**config.mk**
```make
export PLATFORM = asap7
export DESIGN_NAME = fifo_drain_serializer
export DESIGN_NICKNAME = d
export VERILOG_FILES = /design/src/rtl/fifo_drain_serializer.sv
export SDC_FILE = /design/constraint.sdc
export NUM_CORES = 1
export LEC_CHECK = 0
export BUFFER_PORTS_ARGS = -buffer_cell BUFx2_ASAP7_75t_R
export CAP_MARGIN = 20
export CORE_MARGIN = 1.5
export CORE_UTILIZATION = 45
export CORNER = BC
export DETAILED_ROUTE_END_ITERATION = 8
export PLACE_DENSITY = 0.67
export SETUP_SLACK_MARGIN = 2.0
export SKIP_LAST_GASP = 1
export SLEW_MARGIN = 20
export SYNTH_ARGS = -nofsm -noshare
export SYNTH_HDL_FRONTEND = slang
export SYNTH_SLANG_ARGS = --single-unit
export TNS_END_PERCENT = 30
```
**constraint.sdc**
```tcl
# times in ps, capacitances in fF
create_clock -name clk -period 210 [get_ports clk]
set_input_delay 31.5 -clock clk [delete_from_list [all_inputs] [get_ports clk]]
set_output_delay 31.5 -clock clk [all_outputs]
set_load 1 [all_outputs]
```
**src/rtl/fifo_drain_serializer.sv**
```systemverilog
// Purpose     : drains a DATA_W-bit FIFO one word at a time and serialises each word into BYTE_W-bit beats.
// Latency     : beat 0 appears 2 cycles after the pop pulse; one word per NBYTES+2 cycles when out_ready stays high.
// Backpressure: out_ready low freezes out_data/out_last; no new pop is issued until the current word's last beat is accepted.
//
// Ports:
//   clk, reset      - rising-edge clock; asynchronous active-low reset
//   fifo_empty      - upstream FIFO empty flag (looked at only while idle)
//   fifo_out        - FIFO read data, valid the cycle after pop was sampled
//   pop             - one-cycle pop request
//   out_data        - current beat
//   out_valid       - beat valid
//   out_ready       - downstream accepts the beat
//   out_last        - final beat of a word
//   busy            - engine is not idle
//   word_count      - words fully transmitted, wraps
//
// Build option: define SER_MSB_FIRST_EN to send the most-significant byte first
// (default is least-significant byte first). Ports and timing are unchanged.
module fifo_drain_serializer #(
    parameter int DATA_W = 32,
    parameter int BYTE_W = 8,
    parameter int CNT_W  = 16
) (
    input  logic              clk,
    input  logic              reset,
    input  logic              fifo_empty,
    input  logic [DATA_W-1:0] fifo_out,
    output logic              pop,
    output logic [BYTE_W-1:0] out_data,
    output logic              out_valid,
    input  logic              out_ready,
    output logic              out_last,
    output logic              busy,
    output logic [CNT_W-1:0]  word_count
);

    localparam int NBYTES = DATA_W / BYTE_W;
    localparam int IDX_W  = (NBYTES > 1) ? $clog2(NBYTES) : 1;
    localparam logic [IDX_W-1:0] LAST_IDX = IDX_W'(NBYTES - 1);

    generate
        if ((DATA_W % BYTE_W) != 0 || NBYTES < 1) begin : g_bad_width
            $error("fifo_drain_serializer: DATA_W must be a non-zero multiple of BYTE_W");
        end
    endgenerate

    typedef enum logic [1:0] {
        S_IDLE    = 2'd0,
        S_CAPTURE = 2'd1,
        S_SEND    = 2'd2
    } state_t;

    state_t            state;
    state_t            state_nxt;
    logic [IDX_W-1:0]  idx;
    logic [IDX_W-1:0]  idx_nxt;
    logic [DATA_W-1:0] shreg;
    logic              load;
    logic              word_done;
    logic [IDX_W-1:0]  sel;

    // Beat order only changes which byte lane a given beat index selects.
`ifdef SER_MSB_FIRST_EN
    assign sel = LAST_IDX - idx;
`else
    assign sel = idx;
`endif

    always_ff @(posedge clk or negedge reset) begin
        if (!reset) begin
            state      <= S_IDLE;
            idx        <= '0;
            shreg      <= '0;
            word_count <= '0;
        end else begin
            state <= state_nxt;
            idx   <= idx_nxt;
            if (load) begin
                shreg <= fifo_out;
            end
            if (word_done) begin
                word_count <= word_count + 1'b1;
            end
        end
    end

    always_comb begin
        state_nxt = state;
        idx_nxt   = idx;
        pop       = 1'b0;
        out_valid = 1'b0;
        out_last  = 1'b0;
        out_data  = '0;
        load      = 1'b0;
        word_done = 1'b0;
        unique case (state)
            S_IDLE: begin
                // Qualified with reset so no word is popped (and lost) while
                // the engine is held in reset with a non-empty FIFO.
                pop = !fifo_empty && reset;
                if (!fifo_empty) begin
                    state_nxt = S_CAPTURE;
                end
            end
            S_CAPTURE: begin
                // fifo_out carries the popped word during this cycle.
                load      = 1'b1;
                idx_nxt   = '0;
                state_nxt = S_SEND;
            end
            S_SEND: begin
                out_valid = 1'b1;
                out_data  = shreg[sel*BYTE_W +: BYTE_W];
                out_last  = (idx == LAST_IDX);
                if (out_ready) begin
                    if (idx == LAST_IDX) begin
                        word_done = 1'b1;
                        state_nxt = S_IDLE;
                    end else begin
                        idx_nxt = idx + 1'b1;
                    end
                end
            end
            default: begin
                state_nxt = S_IDLE;
            end
        endcase
    end

    assign busy = (state != S_IDLE);

endmodule

```
# == Word level (Yosys, flattened, before mapping) ==
# Index checks and enable logic that the tools add are counted.
# classes
addsub,2
n_eq_ne,7
shifts,1
muxes,15
reduce_logical,7
# ops
operator,n
$shiftx A32 B6 Y8,1
$add A16 B1 Y16 const B,1
$mux W2,5
$mux W8,1
$ne A2 B2 Y1 const B,4
$mux W1,7
$pmux W2 S3,1
$reduce_and A3 Y1,2
$eq A2 B2 Y1 const B,2
$pmux W2 S2,1
$reduce_bool A2 Y1,2
$add A2 B1 Y2 const B,1
$eq A2 B1 Y1 const B,1
$logic_not A2 Y1,1
$logic_and A1 B1 Y1,1
$logic_not A1 Y1,1
# totals
ff_bits,52
inputBits,36
output_inout_bits,28

# == Logic depth before layout (Yosys ltp) ==
# Gate-level depths: netlist of run 1.
# depth
depth_word,4
depth_mapped,7
mapped_depth_nobuf,4

# == Worst setup path before layout of run 1 ==
# OpenSTA, ideal clock, no wires.
# synth_path
path_kind,register -> register
start,reg word_count[1]
end,reg word_count[13]
arrival_time_ps,172.5
slack_ps,22.9
stages_incl_launch_ff,5
path_buffers,0
period_less_slack_ps,187.1
cell_sequence,DFFASRHQNx1 > OR4x1 > OR2x2 > OR5x1 > XNOR2x2
# synth_via
elab_chain_cells,1
# synth_rtl
item,line,source
start: declaration,34,output logic [CNT_W-1:0] word_count
start signal: assignment,82,word_count <= word_count + 1'b1;
$add A16 B1 Y16,82,
# Every way passes these cells.
# A chain may end at the register's enable or synchronous reset.

# == Worst setup path in the final report of run 1 ==
# layout_path
start,reg idx[0]
end,out out_data[4]
# layout_via
elab_chain_cells,2
# layout_rtl
item,line,source
start: declaration,55,logic [IDX_W-1:0] idx;
start signal: assignment,77,idx <= idx_nxt;
$shiftx A32 B6 Y8,113,out_data = shreg[sel*BYTE_W +: BYTE_W];
$mux W8,96,unique case (state)
end: declaration,29,"output logic [BYTE_W-1:0] out_data,"
# Every way passes these cells.

==> summary.md, run 1 <==
| Metric | Value |
|---|---|
| CP top delay family | flip-flops |
| Sequential share of power | 38.8% |
| Largest net degree at the start of global routing | 53 |
| Clock latency on the worst-skew pair | between 40 and 50 ps |
| P per Cell Area | approximately 34,000 nW/um^2 |
| Most frequent cell after synthesis | DFFASRHQNx1 |
| RSZ-0062 raised after global routing | yes |
| Commonest cells post-synth | 52 x DFFASRHQNx1, 37 x INVx1, 36 x AO21x1 |
| Post-synth top area share | about half |
| Gpl congestion | 0.540 |
| Synth Flop Type | DFFASRHQNx1 |
| Routed vias/inst | 5.81 |
| R2R setup slack | a little under 7 ps |
| Status | complete, but fails checks |
| Fin worst setup slack | -10.3 ps |
| Final worst-path cycle share | 105% |
| CTS tree | done |
| Post-Place Cells | roughly 440 |
| Flops & latches, synth | 52 |
| DRC Markers | 0 |
| Register area | a little under 20 sq um |
| CP max stage cell | DFFASRHQNx1 |
| Reg2Reg Depth | 4 |
| Switch Pwr | about 640 uW |
| Standby leakage power | roughly 24 nW |
| Crit Reg-Reg Startpoint | idx[0] |
| Grt ovf | 0 |
| Worst Skew | about 4.7 ps |
| Clock power frac | approximately a tenth |
| Synth Warn # | 1 |
| Multi-input logic area | between 15 and 20 sq um |
| Syn Inst Count | between 200 and 300 |
| Reg clk slew, reported paths | between 30 and 40 ps |
| WP depth | 6 |
| Sw Ratio | a little under two fifths |
| Wl on M2 | about 300 microns |
| Detailed Route WL | 772 microns |
| Async SR Flop Fraction | 100% |
| Overall die area | 150 sq um |
| Dpl hpwl | around 540 microns |
| Final nets | around 450 |
| Critical path buffers and inverters | 3 |
| Die span in x | around 12 microns |
| Initial core utilization | 47.0% |
| Slew Limit Fails | 0 |
| Critical Path Source Type | register |
| Htree depth | 2 |
| Logic pwr share | 50.6% |
| Worst vdd ir | between 0.009 and 0.01 V |
| Fin area | between 50 and 60 sq um |
| Clock sink count | 52 |
| Worst slew pin tran | between 100 and 150 ps |
| Final hold vios | 0 |
| Antenna viol nets, final | 0 |
| Overall routing resource usage | 6.38% |
| Worst slack, placed | between 15 and 20 ps |
| CP cell instances | BUFx6f, BUFx12f, NAND2x1, OA211x2, OA21x2, BUFx2 |
| Port Buffers | 63 |
| CP arrival | 189 ps |
| Num CTS Buffers | 5 |
| Cell taking the most area after synthesis | DFFASRHQNx1 |
| Placed Area | 46.8 sq um |
| CP Capture Type | primary output |
| I/O Pins | 64 |
| Finish-stage setup viols | 9 |
| CP startpoint | idx[0] |
| Top post-synthesis cells by area | DFFASRHQNx1 51%, AO21x1 8.2%, NOR2x1 7.5% |
| Area grow syn2layout | 32.4% |
| Max Cap Viol | 0 |
| Worst R2R End | word_count[7] |
| N_diodes | 0 |
| Yosys cell types | 21 |
| Max-slew headroom | around three fifths |
| Post-route non-filler standard cell count | 482 |
| CP max FO | 9 |
| Tmin final | roughly 220 ps |
| Longest Clk Path Bufs | 2 |
| Fillers | 460 |
| Worst hold path class | primary input to register |
| CP peak stage delay | 47 ps |
| First-pass GRT wire length | 1270 microns |
| Syn Std Cell Area | just under 40 sq um |
| WL per Instance | ~1.6 microns |
| Initial DRC Count | between 70 and 80 |
| CP Class | register to primary output |
| Data required time of the critical path | between 150 and 200 ps |
| Highest clock rate | between 4000 and 5000 MHz |
| Initial DRT Pass Iterations | 3 |
| Share of layout cells above drive strength 1 | between 30% and 40% |
| Sequential fraction of the synthesis area | roughly 50% |
| M4 wire length | ~62 microns |
| Std-Cell Rows | 33 |
| Fin Setup TNS | -76.6 ps |
| M3 wire length | 364 microns |
| Violated checks | setup timing |
| Mean Syn Cell Area | about 0.15 sq um |
| Crit path capture | out_data[4] |
| Root Buffer | BUFx2 |
| Area of the core | 81.8 sq um |
| Internal | 1.10 mW |
| Vias in the first global route | roughly 2,700 |
| Vias post-DR | 2,800 |
| Die Span Y | around 12 microns |
-- routing by layer --
metal  part of all wire [%]  global-route usage [%]
M7                        0                       0
M6                        0                       0
M5                      5.6                    2.25
M4                      8.0                    2.10
M3                       47                    12.7
M2                       39                    14.2
-- worst min-delay path by stage --
stage,cells past startpoint,to,from,slack [ps]
2_1_floorplan,0,idx[0],reset,15
3_3_place_gp,2,state[0],fifo_empty,42
3_5_place_dp,2,state[0],fifo_empty,42
4_1_cts,3,state[0],fifo_empty,2
5_1_grt,3,state[0],fifo_empty,1
6_report,3,state[0],fifo_empty,3
-- metrics by stage --
step	hold slack [ps]	total power [mW]	utilization [%]
after CTS	2.02	1.74	62.1
final	2.80	1.74	62.2
after global routing	1.16	1.81	62.2
after floorplan	14.6	1.33	-
after detailed placement	41.6	1.49	57.3
after global placement	41.9	1.49	57.3
-- flip-flops by register name, summed over array words and instances (netlist names) --
name        cells
shreg          32
word_count     16
state           2
idx             2
-- power groups by stage --
stage                     Combinational, mW  Sequential, mW  Clock (mW)
after floorplan                       0.648           0.685           0
after global placement                0.803           0.683           0
after detailed placement              0.806           0.684           0
after CTS                             0.881           0.674       0.188
after global routing                  0.924           0.685       0.198
final                                 0.880           0.674       0.185
-- logic make-up after synthesis --
| group | synth area share, % |
|---|---|
| buffers and inverters | 7.82 |
| and+or+nand+nor | 18.7 |
| other | 0.114 |
| DFF | 51.3 |
| AOI/OAI and AO/OA | 16.4 |
| xor gates and xnor gates | 5.65 |
-- final cells by class --
| type | instances | share of cell area [%] |
|---|---|---|
| Clock buffer | 6 | 1.06 |
| Clock inverter | 2 | 0.344 |
| Tap cell | 66 | 3.78 |
| Tie cell | 52 | 4.47 |
| Timing Repair Buffer | 110 | 17.3 |
| Inverter | 38 | 3.35 |
| Multi-Input combinational cell | 156 | 30.9 |
| Sequential cell | 52 | 38.8 |
-- layout by cell type, fill, tap and decap left out, types with 2 or more instances in the layout --
cell type / instances
OR4x1: 11
OAI21x1: 3
BUFx3: 9
BUFx2: 100
OR5x1: 3
AND3x1: 2
INVx3: 2
OA21x2: 9
XNOR2x2: 7
DFFASRHQNx1: 52
NOR2x1: 33
NAND2x1: 16
BUFx12f: 2
AND2x2: 6
OA211x2: 16
INVx1: 36
AO21x1: 36
OR3x1: 5
XNOR2x1: 6
TIEHIx1: 52
BUFx6f: 4
-- worst reg2reg max path, delay by kind of cell (launching register included) --
family / cells / stage delay (ps)
and+or+nand+nor: 2 / 103
buffers and inverters: 1 / 19
DFF: 1 / 48
xor gates and xnor gates: 1 / 21
-- timing repair --
item / CTS / global route
cloned: 3 / 0
setup buffers: 1 / 0
endpoints found under the hold margin: 33 / 0
resized for setup: 10 / 2
pin swaps: 0 / 1
hold buffers: 33 / 0
endpoints found under the setup margin: 9 / 10
Note: power is estimated with default switching activity, not from simulation.
==> inputs of run 2 (changes only) <==
Settings changed: PLACE_DENSITY 0.67 to default, PLACE_DENSITY_LB_ADDON from default to 0.15.
==> run 2 against run 1 <==
The run still ends with setup timing unresolved; critical endpoint is now out_data[6]; core utilization is 0.16 points higher; critical path type unchanged; wire length rose by 2.8%; sequential power hardly changed; final cell count up 0.21%; setup slack worse by 0.36 ps; die area did not move; hold slack got worse by 0.32 ps.
==> summary.md, run 2 (same netlist as run 1, synthesis figures left out) <==
| Metric | Value |
|---|---|
| Status | complete, but fails checks |
| Violated checks | setup timing |
| Initial DRT Pass Iterations | 4 |
| Largest Register | shreg |
| CP Class | register to primary output |
| Overall die area | ~150 sq um |
| Fin worst setup slack | -10.7 ps |
| Final hold vios | 0 |
| Final Core Density | between 60 and 70% |
| CP peak stage delay | 48 ps |
| Reg2Reg Depth | 4 |
| Initial DRC Count | 58 |
| Grt ovf | 0 |
| Final nets | around 450 |
| Reg clk slew, reported paths | about 35 ps |
| I/O Pins | 64 |
| Leading cell type in the layout, fill and taps excluded | BUFx2 |
| Root Buffer | BUFx2 |
| CTS tree | done |
| Highest clock rate | approximately 4500 MHz |
| Antenna viol nets, final | 0 |
| DRC Markers | 0 |
| Dpl hpwl | roughly 570 microns |
| Worst slew pin tran | about 150 ps |
| Routed vias/inst | between 5 and 6 |
| N_diodes | 0 |
| Crit path top cell by count | BUFx6f |
| Most frequent cells in the layout | 101 x BUFx2, 52 x DFFASRHQNx1, 52 x TIEHIx1 |
| Post-route non-filler standard cell count | 483 |
| Overall routing resource usage | 6.30% |
| Clock sink count | between 50 and 60 |
| CP max FO | 18 |
| Share of layout cells above drive strength 1 | about two fifths |
| Max Cap Viol | 0 |
| CP max stage cell | DFFASRHQNx1 |
| Num CTS Buffers | 5 |
| Worst R2R End | word_count[7] |
| Die Span Y | around 12 microns |
| Largest net degree at the start of global routing | between 50 and 60 |
| Longest Clk Path Bufs | 2 |
| First-pass GRT wire length | ~1200 microns |
| CP Capture Type | primary output |
| Post-Place Cells | approximately 440 |
| Depth of the worst hold-timing path | 3 |
| Vias in the first global route | roughly 2,600 |
| Detailed Route WL | 794 microns |
| CP cell instances | BUFx6f, BUFx6f, OA211x2, OA21x2, BUFx2 |
| Std-Cell Rows | 33 |
| Crit Reg-Reg Startpoint | idx[0] |
| WL per Instance | ~1.6 microns |
| Htree depth | 2 |
| Standby leakage power | roughly 24 nW |
| Worst hold path class | primary input to register |
| CP arrival | ~190 ps |
| Hold Path Origin | fifo_empty |
| Die span in x | 12.2 microns |
| Gpl congestion | between 0.5 and 0.6 |
| RSZ-0062 raised after global routing | yes |
| Slew Limit Fails | 0 |
| Initial core utilization | 47.0% |
| Area of the core | between 80 and 90 sq um |
| Area grow syn2layout | 32.8% |
| Max reg flops | 32 |
| Port Buffers | 63 |
| Worst vdd ir | around 0.0095 V |
| Fillers | roughly 480 |
| Max-slew headroom | ~53% |
| P per Cell Area | between 30,000 and 40,000 nW/um^2 |
| Clock latency on the worst-skew pair | around 43 ps |
| Worst Skew | around 4.4 ps |
| R2R setup slack | slightly above 8 ps |
| WHS Endpoint | state[0] |
| Vias post-DR | 2,879 |
| Critical path buffers and inverters | 3 |
| Data required time of the critical path | roughly 180 ps |
| Tmin final | approximately 220 ps |
| CP top delay family | buffers and inverters |
| Finish-stage setup viols | 8 |
| Critical Path Source Type | register |
| Biggest regs | shreg (32), word_count (16) |
| Final worst-path cycle share | 105% |
==> run 2: cell types whose count changed in the layout (fill, tap and decap cells not counted) <==
cell / change
BUFx6f: +2
INVx3: -1
BUFx2: +1
NAND2x2: -1
BUFx3: -2
INVx5: -1
NAND2x1: +1
INVx4: +2
==> run 2: cell type report <==
class                      instances  area (sq um)  area share (%)
sequential                        52          19.7            38.7
multi-input combinational        156          15.7            30.7
timing repair buffer             111          9.01            17.7
tie                               52          2.27            4.46
tap                               66          1.92            3.77
inverter                          38          1.71            3.34
clock buffer                       6         0.539            1.06
clock inverter                     2         0.175           0.343
==> run 2: how the worst max path moves through the flow <==
stage,start,end,slack (ps),cells past startpoint
after floorplan,word_count[1],word_count[13],23,4
after global placement,out_ready,word_count[7],20,5
after detailed placement,out_ready,word_count[7],19,5
after CTS,idx[0],out_data[4],-10,5
after global routing,idx[0],out_data[2],-13,5
final,idx[0],out_data[6],-11,5
==> run 2: tightest hold or removal path, delay by kind of cell <==
family	cells	cell delay, ps
buf+inv	2	22
simple gates	1	8
==> run 2: timing repair <==
action | CTS | global route
setup endpoints to repair | 8 | 10
hold buffers | 33 | 0
gates cloned | 0 | 3
setup buffers | 0 | 1
hold endpoints to repair | 33 | 0
resized for setup | 2 | 8
==> run 2: metal layers <==
metal | GRT usage, % | vias up | routed length, microns
M7 | 0 | - | 0
M6 | 0 | 0 | 0
M5 | 1.89 | 0 | 35
M4 | 2.07 | 44 | 75
M3 | 12.0 | 178 | 377
M2 | 14.9 | 1557 | 306
M1 | - | 1100 | -
==> run 2: per-stage QoR <==
stage	setup slack (ps)	hold WS [ps]	cell area (sq um)	power (mW)	TNS, ps
after floorplan	22.9	14.6	40.6	1.33	0
after global placement	19.9	41.8	47.0	1.50	0
after detailed placement	19.0	42.2	47.0	1.50	0
final	-10.7	2.48	51.0	1.75	-79.1
after CTS	-10.2	2.64	50.2	1.70	-76.5
after global routing	-13.3	1.57	51.0	1.81	-108
==> run 2: power by group <==
part | total, mW | switching (mW) | leakage (nW) | internal, mW
Clock | 0.185 | 0.124 | 0.500 | 0.0611
Combinational | 0.887 | 0.402 | 17.9 | 0.485
Sequential | 0.676 | 0.118 | 6.00 | 0.558
==> inputs of run 3 (changes only) <==
Settings changed: CORE_UTILIZATION 45 to 55, CTS_CLUSTER_DIAMETER from default to 8.
==> run 3 against run 2 <==
The flow still finishes with violations (setup timing); total power shrank 1.6%; die area fell by 14%; global-route usage grew 1.4 points; sequential share of layout area grew 0.26 points; wire length decreased by 1.6%; clock power down 16%; highest routed layer unchanged.
==> summary.md, run 3 (same netlist as run 1, synthesis figures left out) <==
| Metric | Value |
|---|---|
| Slew Limit Fails | 0 |
| Overall die area | between 100 and 150 sq um |
| Clock sink count | 52 |
| Most frequent cells in the layout | 100 x BUFx2, 52 x DFFASRHQNx1, 52 x TIEHIx1 |
| Routed vias/inst | approximately 6 |
| Internal | roughly 1.1 mW |
| Largest Register | shreg |
| Post-route non-filler standard cell count | around 480 |
| Initial core utilization | approximately 57% |
| Leading cell type in the layout, fill and taps excluded | BUFx2 |
| CP Class | register to primary output |
| Tmin final | roughly 220 ps |
| Final Power | between 1.5 and 2 mW |
| Std-Cell Rows | 30 |
| M3 wire length | 369 microns |
| Crit Reg-Reg Startpoint | idx[0] |
| Max reg flops | 32 |
| Dpl hpwl | between 500 and 600 microns |
| Grt M4 use | about 2.2% |
| Antenna viol nets, final | 0 |
| Status | complete, but fails checks |
| Worst Skew | around 5.0 ps |
| Overall routing resource usage | ~7.7% |
| Gpl congestion | 0.533 |
| Standby leakage power | ~24 nW |
| Wl on M2 | 283 microns |
| Fillers | 390 |
| CP startpoint | idx[0] |
| Vias in the first global route | between 2,000 and 3,000 |
| Post-Place Cells | ~430 |
| Sequential share of power | approximately 40% |
| Max Cap Viol | 0 |
| Die span in x | ~11 microns |
| Final worst-path cycle share | 106% |
| Worst hold path class | primary input to register |
| M3 usage | between 10 and 15% |
| Initial DRC Count | 95 |
| Grt peak-use layer | M2 |
| I/O Pins | between 60 and 70 |
| Root Buffer | BUFx2 |
| Share of layout cells above drive strength 1 | 38.6% |
| Grt ovf | 0 |
| DRC Markers | 0 |
| Finish-stage setup viols | 9 |
| WL per Instance | 1.64 microns |
| Num CTS Buffers | 5 |
| M2 Usage GRT | a little under a fifth |
| Area grow syn2layout | 31.9% |
| Detailed Route WL | 781 microns |
| Vias post-DR | 2,806 |
| Highest clock rate | about 4500 MHz |
| Fin worst setup slack | -12.8 ps |
| Data required time of the critical path | around 180 ps |
| Final hold vios | 0 |
| Largest net degree at the start of global routing | 53 |
| CTS tree | done |
| CP Capture Type | primary output |
| N_diodes | 0 |
| Worst vdd ir | approximately 0.0076 V |
| Violated checks | setup timing |
| Clock power frac | around 9.0% |
| Reg2Reg Depth | 4 |
| Logic pwr share | 51.6% |
| CP max FO | 18 |
| Hold Path Origin | fifo_empty |
| Reg clk slew, reported paths | roughly 34 ps |
| Max-slew headroom | roughly three fifths |
| Worst slack, placed | between 15 and 20 ps |
| Clock latency on the worst-skew pair | around 43 ps |
| First-pass GRT wire length | approximately 1300 microns |
| Critical Path Source Type | register |
| Final nets | about 450 |
| P per Cell Area | around 34,000 nW/um^2 |
| Sw Ratio | between 30% and 40% |
| Htree depth | 2 |
| R2R setup slack | between 2 and 3 ps |
| Die Span Y | approximately 11 microns |
| Biggest regs | shreg (32), word_count (16) |
| Area of the core | about 67 sq um |
| Initial DRT Pass Iterations | 3 |
| Longest Clk Path Bufs | 2 |
| Worst slew pin tran | around 130 ps |
| Port Buffers | 63 |
| RSZ-0062 raised after global routing | yes |
| Depth of the worst hold-timing path | 3 |
| CP arrival | between 150 and 200 ps |
| Switch Pwr | around 630 uW |
| M4 wire length | 88 microns |
==> run 3: changes by cell type in the layout (fill, tap and decap cells not counted) <==
cell,before,now
BUFx3,7,10
BUFx6f,6,5
BUFx2,101,100
BUFx8,1,0
INVx4,2,0
INVx3,1,3
==> run 3: repair_timing <==
item | 4_1_cts | 5_1_grt
setup endpoints to repair | 8 | 10
endpoints found under the hold margin | 33 | 0
gates cloned | 4 | 0
resized for setup | 12 | 1
setup buffers | 1 | 0
hold buffers | 33 | 0
==> run 3: final cells by class <==
class / instances / area, sq um / area share [%]
flip-flops and latches: 52 / 19.7 / 38.9
multi-input cells: 156 / 15.7 / 30.9
repair buffers: 112 / 9.05 / 17.9
tie cells: 52 / 2.27 / 4.49
well taps: 60 / 1.75 / 3.45
inverters: 38 / 1.71 / 3.37
clock buffers: 5 / 0.365 / 0.719
clock inverters: 2 / 0.146 / 0.288
==> run 3: final timing paths <==
path | to
max | out_data[0]
min | state[0]
max reg2reg | word_count[7]
min reg2reg | word_count[15]
max in group asynchronous | word_count[3]
min in group asynchronous | word_count[0]
==> run 3: routing by layer <==
| layer | vias up | share of wire [%] |
|---|---|---|
| M7 | - | 0 |
| M1 | 1100 | - |
| M2 | 1487 | 36 |
| M6 | 0 | 0 |
| M4 | 39 | 11 |
| M3 | 180 | 47 |
| M5 | 0 | 5.2 |
==> run 3: power by group through the flow <==
stage | logic [mW] | clock network [mW] | registers [mW]
2_1_floorplan | 0.648 | 0 | 0.685
3_3_place_gp | 0.798 | 0 | 0.687
3_5_place_dp | 0.806 | 0 | 0.689
4_1_cts | 0.887 | 0.157 | 0.677
5_1_grt | 0.931 | 0.166 | 0.688
6_report | 0.887 | 0.155 | 0.678
==> run 3: critical path: stages (launching register included) <==
cell and delay (ps):
DFFASRHQNx1 48, BUFx6f 19, BUFx6f 20, OA211x2 24
OA21x2 17, BUFx2 14
==> run 3: through the flow <==
stage | util, % | area [sq um] | setup TNS [ps] | hold WS [ps]
global placement | 69.4 | 46.8 | 0 | 42.0
floorplan | - | 40.6 | 0 | 14.6
global route | 75.2 | 50.7 | -167 | 2.18
finish | 75.2 | 50.7 | -101 | 4.18
CTS | 75.2 | 50.6 | -80.8 | 3.24
detailed placement | 69.4 | 46.8 | 0 | 42.1
